$ cat src/rtl/alu_md_seq.sv
// Iterative unsigned multiply/divide sequencer that borrows the execute-stage ALU
// for one add or subtract per cycle, plus single-cycle HI/LO writes.
module alu_md_seq #(
  parameter int WIDTH = 32,
  parameter int ITER  = 32
) (
  input  logic             clk,
  input  logic             reset,
  input  logic             Start,
  input  logic [1:0]       MDOp,
  input  logic [WIDTH-1:0] A,
  input  logic [WIDTH-1:0] B,
  input  logic [WIDTH-1:0] alu_Result,
  output logic [WIDTH-1:0] alu_A,
  output logic [WIDTH-1:0] alu_B,
  output logic [2:0]       alu_ALUOp,
  output logic             Busy,
  output logic [WIDTH-1:0] HI,
  output logic [WIDTH-1:0] LO,
  output logic [1:0]       dbg_state
);

  localparam int CW = $clog2(ITER);

  typedef enum logic [1:0] {
    S_IDLE = 2'b00,
    S_MUL  = 2'b01,
    S_DIV  = 2'b10
  } state_t;

  localparam logic [2:0] OP_ADD = 3'b010;
  localparam logic [2:0] OP_SUB = 3'b011;

  state_t            state, state_nxt;
  logic [CW-1:0]     cnt;
  logic [WIDTH-1:0]  p, q, m, d, r;
  logic [WIDTH-1:0]  p_nxt, q_nxt, r_nxt;
  logic [WIDTH-1:0]  s_div;
  logic [WIDTH:0]    sum;
  logic              carry, borrow;
  logic              last;

  assign last      = (cnt == CW'(ITER - 1));
  assign dbg_state = state;

  // State register
  always_ff @(posedge clk) begin
    if (reset) state <= S_IDLE;
    else       state <= state_nxt;
  end

  // Next-state logic; Start is only looked at while idle
  always_comb begin
    state_nxt = state;
    case (state)
      S_IDLE: begin
        if (Start && MDOp == 2'b00)      state_nxt = S_MUL;
        else if (Start && MDOp == 2'b01) state_nxt = S_DIV;
      end
      S_MUL, S_DIV: if (last) state_nxt = S_IDLE;
      default: state_nxt = S_IDLE;
    endcase
  end

  // Outputs: ALU drive and Busy
  always_comb begin
    alu_A     = '0;
    alu_B     = '0;
    alu_ALUOp = 3'b000;
    Busy      = 1'b0;
    case (state)
      S_MUL: begin
        alu_A     = p;
        alu_B     = m;
        alu_ALUOp = OP_ADD;
        Busy      = 1'b1;
      end
      S_DIV: begin
        alu_A     = s_div;
        alu_B     = d;
        alu_ALUOp = OP_SUB;
        Busy      = 1'b1;
      end
      default: ;
    endcase
  end

  // One shift-add (multiply) or restoring-subtract (divide) step per cycle.
  // The ALU only returns 32 bits, so the 33rd bit is rebuilt from compares.
  always_comb begin
    s_div  = {r[WIDTH-2:0], q[WIDTH-1]};
    carry  = (alu_Result < p);
    borrow = (s_div < d);
    sum    = q[0] ? {carry, alu_Result} : {1'b0, p};
    p_nxt  = p;
    q_nxt  = q;
    r_nxt  = r;
    case (state)
      S_MUL: begin
        p_nxt = sum[WIDTH:1];
        q_nxt = {sum[0], q[WIDTH-1:1]};
      end
      S_DIV: begin
        if (r[WIDTH-1] | ~borrow) begin
          r_nxt = alu_Result;
          q_nxt = {q[WIDTH-2:0], 1'b1};
        end else begin
          r_nxt = s_div;
          q_nxt = {q[WIDTH-2:0], 1'b0};
        end
      end
      default: ;
    endcase
  end

  // Working registers and HI/LO; HI/LO change only on mthi/mtlo or completion
  always_ff @(posedge clk) begin
    if (reset) begin
      p   <= '0;
      q   <= '0;
      m   <= '0;
      d   <= '0;
      r   <= '0;
      cnt <= '0;
      HI  <= '0;
      LO  <= '0;
    end else begin
      case (state)
        S_IDLE: begin
          if (Start) begin
            case (MDOp)
              2'b00: begin
                m   <= A;
                q   <= B;
                p   <= '0;
                cnt <= '0;
              end
              2'b01: begin
                d   <= B;
                q   <= A;
                r   <= '0;
                cnt <= '0;
              end
              2'b10: HI <= A;
              default: LO <= A;
            endcase
          end
        end
        S_MUL: begin
          p   <= p_nxt;
          q   <= q_nxt;
          cnt <= cnt + 1'b1;
          if (last) begin
            HI <= p_nxt;
            LO <= q_nxt;
          end
        end
        S_DIV: begin
          r   <= r_nxt;
          q   <= q_nxt;
          cnt <= cnt + 1'b1;
          if (last) begin
            HI <= r_nxt;
            LO <= q_nxt;
          end
        end
        default: ;
      endcase
    end
  end

endmodule

$ cat config.mk
export PLATFORM = ihp-sg13g2
export DESIGN_NAME = alu_md_seq
export DESIGN_NICKNAME = d
export VERILOG_FILES = /design/src/rtl/alu_md_seq.sv
export SDC_FILE = /design/constraint.sdc
export NUM_CORES = 1
export LEC_CHECK = 0
export BUFFER_PORTS_ARGS = -buffer_cell sg13g2_buf_2
export CAP_MARGIN = 20
export CORE_MARGIN = 18
export CORE_UTILIZATION = 34
export CTS_CLUSTER_DIAMETER = 80
export DETAILED_ROUTE_END_ITERATION = 8
export GPL_TIMING_DRIVEN = 0
export PLACE_DENSITY_LB_ADDON = 0.25
export SETUP_SLACK_MARGIN = 0.02
export SLEW_MARGIN = 30
export SYNTH_ARGS = -nofsm -noshare
export SYNTH_HDL_FRONTEND = slang
export SYNTH_SLANG_ARGS = --single-unit
$ cat constraint.sdc
create_clock -name clk -period 4.8 [get_ports clk]
set_clock_uncertainty 0.05 [all_clocks]
set_input_delay 1.2 -clock clk [delete_from_list [all_inputs] [get_ports clk]]
set_output_delay 1.2 -clock clk [all_outputs]
set_load 0.01 [all_outputs]
==> impl_metrics.toml <==
[cts]
worstSkewPairLatency_ns = 0.26
cts_tree = "done"
ctsHtreeMaxLevel = 3
numCtsBuffers = 40
cts_resized = 0
hold_buffers = 0
cts.clk_slew.worst_paths_ns = 0.03
clkSinkCount = 231
clockBufferDepth = 3
postCtsSetupBuffers = 0
cts_root_buffer = "buf_16"

[routing]
wl_metal4_microns = 6410
drt_iter0_drc = 1132
drtPass1Iterations = 5
viasPerCell = 6.24
drt-metal2-wl_microns = 41700
drc = 0
dr_wl_metal3_microns = 37600
vias = 15500
wirelength_microns = 85800
route.antenna.remaining_nets = 0
wl_per_cell_microns = 34.5

[power_and_ir_drop]
powerDensity_mw_per_mm2 = 169
vdd_drop_max_mv = 4.89
p_leak_nw = 2970

[floorplanning]
die_area_sq_mm = 0.100
io_pins = 235
n_tap_cell = 0
core.rowCount = 74
fp.dieW_microns = 317
start_util_pct = 34.2
coreArea_sq_mm = 0.0784
die_y_microns = 317

[global_routing]
antenna_found_initial = 0
grt_pass1_vias = 15122
grtUsageTotal_pct = 11.0
grt_max_degree = 9
gr-total-overflow = 0
grt_pass1_wl_microns = 122000

[synthesis]
synth_top_area_share_pct = 42.2
synth_top_cell_by_area = "dfrbpq_1"
yosysMostFrequentCell = "nand2_1"
yosys_warnings = 1
synth.avg_cell_area_sq_um = 14.3
synth_commonest_cells = "nand2_1, dfrbpq_1, a21oi_1"
ys_seq_elements = 231
ys.flop_type = "dfrbpq_1"
syn_inst = 1876
ys_types = 35
ys_seq_area_share_pct = 42.2
synthTopCellsByArea = "dfrbpq_1, a21oi_1, nand2_1, a22oi_1, buf_1"
syn_area_sq_mm = 0.0268

[critical_path]
crit_type = "reg -> out"
required_ns = 3.55
slowest_stage = "buf_1"
crit_chain = "buf_4 > buf_1 > inv_1 > nand2_1 > buf_2 > inv_1 > buf_8 > buf_1 > buf_8 > buf_1 > buf_2 > buf_1 > buf_2 > buf_1 > a22oi_1 > inv_1 > buf_2"
timing.reg2reg.setup_slack_ns = 2.10
worst-path-buf-inv = 15
worst_path_largest_cell_delay_ns = 0.25
critPathMaxFanout = 8
cp_common_cell = "buf_1"
end_kind = "output port"
cp.arrival_ns = 3.22
cp_top_family = "buffers and inverters"
cp-start-kind = "register"

[placement]
dpl.hpwl_microns = 72700
gp_congestion = 0.530
dp_slack_ns = 0.653
portBuffers = 191
dpl_cell_area_sq_mm = 0.0312

[final_layout]
diodes = 0
fillers = 5025
fin_nets = 2577
syn_to_final_growth_pct = 23.6
final_area_sq_mm = 0.0331
drive_gt1_share_pct = 12.3

[sta]
drv_fanout = 0
setup_viol = 0
fin_ws_ns = 0.331
finalCritPeriodShare_pct = 93.1
setup_tns_ns = 0
fin_hold_ws_ns = 0.244
hold_violations = 0
finalMaxSlewViolations = 0
max_slew.worst_pin.slew_ns = 0.430
slew_headroom_pct = 82.8
grt_setup_unrepaired = "false"
fmax_mhz = 224
min_period_ns = 4.47

[worst_hold_path]
hold_path.class = "reg -> reg"

[run]
maxCapViolCount = 0

[run_status]
status = "completed"
[report_power, final]
part	switching, mW	internal [mW]
Clock	0.657	1.25
Sequential	0.0378	2.72
Combinational	0.552	0.383
Total	1.25	4.35
[per-layer routing]
metal / track usage [%] / vias to the layer above / part of all wire (%)
Metal1: - / 7601 / -
Metal2: 26.6 / 7176 / 49
Metal3: 17.4 / 713 / 44
Metal4: 1.16 / 10 / 7.5
Metal5: 0 / - / 0.089
[sequential cells by signal, indices dropped and copies added, names as in the netlist]
register / count
HI: 32
LO: 32
cnt: 5
d: 32
dbg_state: 2
m: 32
p: 32
q: 32
r: 32
[worst paths after layout]
| kind | start | to | depth (start not counted) |
|---|---|---|---|
| worst max register to register | dbg_state[0]$_SDFFE_PP0P_ | HI[21]$_SDFFE_PP0P_ | 14 |
| worst min-delay path | m[15]$_SDFFE_PP0P_ | m[15]$_SDFFE_PP0P_ | 2 |
| worst min register to register | m[15]$_SDFFE_PP0P_ | m[15]$_SDFFE_PP0P_ | 2 |
| worst max-delay path | dbg_state[0]$_SDFFE_PP0P_ | alu_A[30] | 17 |
[cells by family after synthesis]
| family | after synthesis | share of synthesized area [%] |
|---|---|---|
| AND/OR/NAND/NOR | 633 | 19.4 |
| XOR/XNOR | 21 | 1.14 |
| other | 2 | 0.0542 |
| AO/OA/AOI/OAI | 557 | 21.1 |
| multiplexers | 65 | 4.40 |
| buffers and inverters | 367 | 11.7 |
| flip-flops | 231 | 42.2 |
[final cells by class]
type	count	area [sq um]	share of cell area [%]
Clock buffer	41	1860	5.62
Sequential cell	231	11300	34.2
Clock inverter	9	63.5	0.192
Timing Repair Buffer	328	2730	8.24
Multi-Input combinational cell	1276	12300	37.2
Buffer	264	2570	7.76
Tie cell	232	1680	5.08
Inverter	103	561	1.69
[tightest hold or removal path, stage by stage, from the launching register on]
cell,delay (ns)
dfrbpq_1,0.17
nand2_1,0.03
a21oi_1,0.05
[through the flow]
stage	power (mW)	cells	utilization [%]
final	5.60	2484	42.2
after floorplan	3.37	2106	-
after detailed placement	3.69	2434	39.8
after global placement	3.62	2297	38.5
after CTS	5.59	2484	42.2
after global routing	5.77	2484	42.2
[cell usage in the layout, fill, tap and decap left out]
cell / count
buf_1: 335
nand2_1: 250
dfrbpq_1: 231
tiehi: 231
buf_2: 214
a21oi_1: 211
o21ai_1: 136
a22oi_1: 133
nand3_1: 133
inv_1: 108
nor2_1: 107
mux2_1: 65
nand2b_1: 57
buf_16: 44
a221oi_1: 43
a21o_1: 34
nor2b_1: 28
buf_8: 23
buf_4: 17
nor4_1: 14
xor2_1: 14
nor3_1: 10
and2_1: 9
nand4_1: 9
xnor2_1: 7
and3_1: 4
or4_1: 3
and4_1: 2
nor2b_2: 2
inv_4: 2
inv_2: 2
nand3b_1: 1
nand2_2: 1
or3_1: 1
nor2_2: 1
or2_1: 1
tielo: 1
Power figures use the tool's default switching activity.
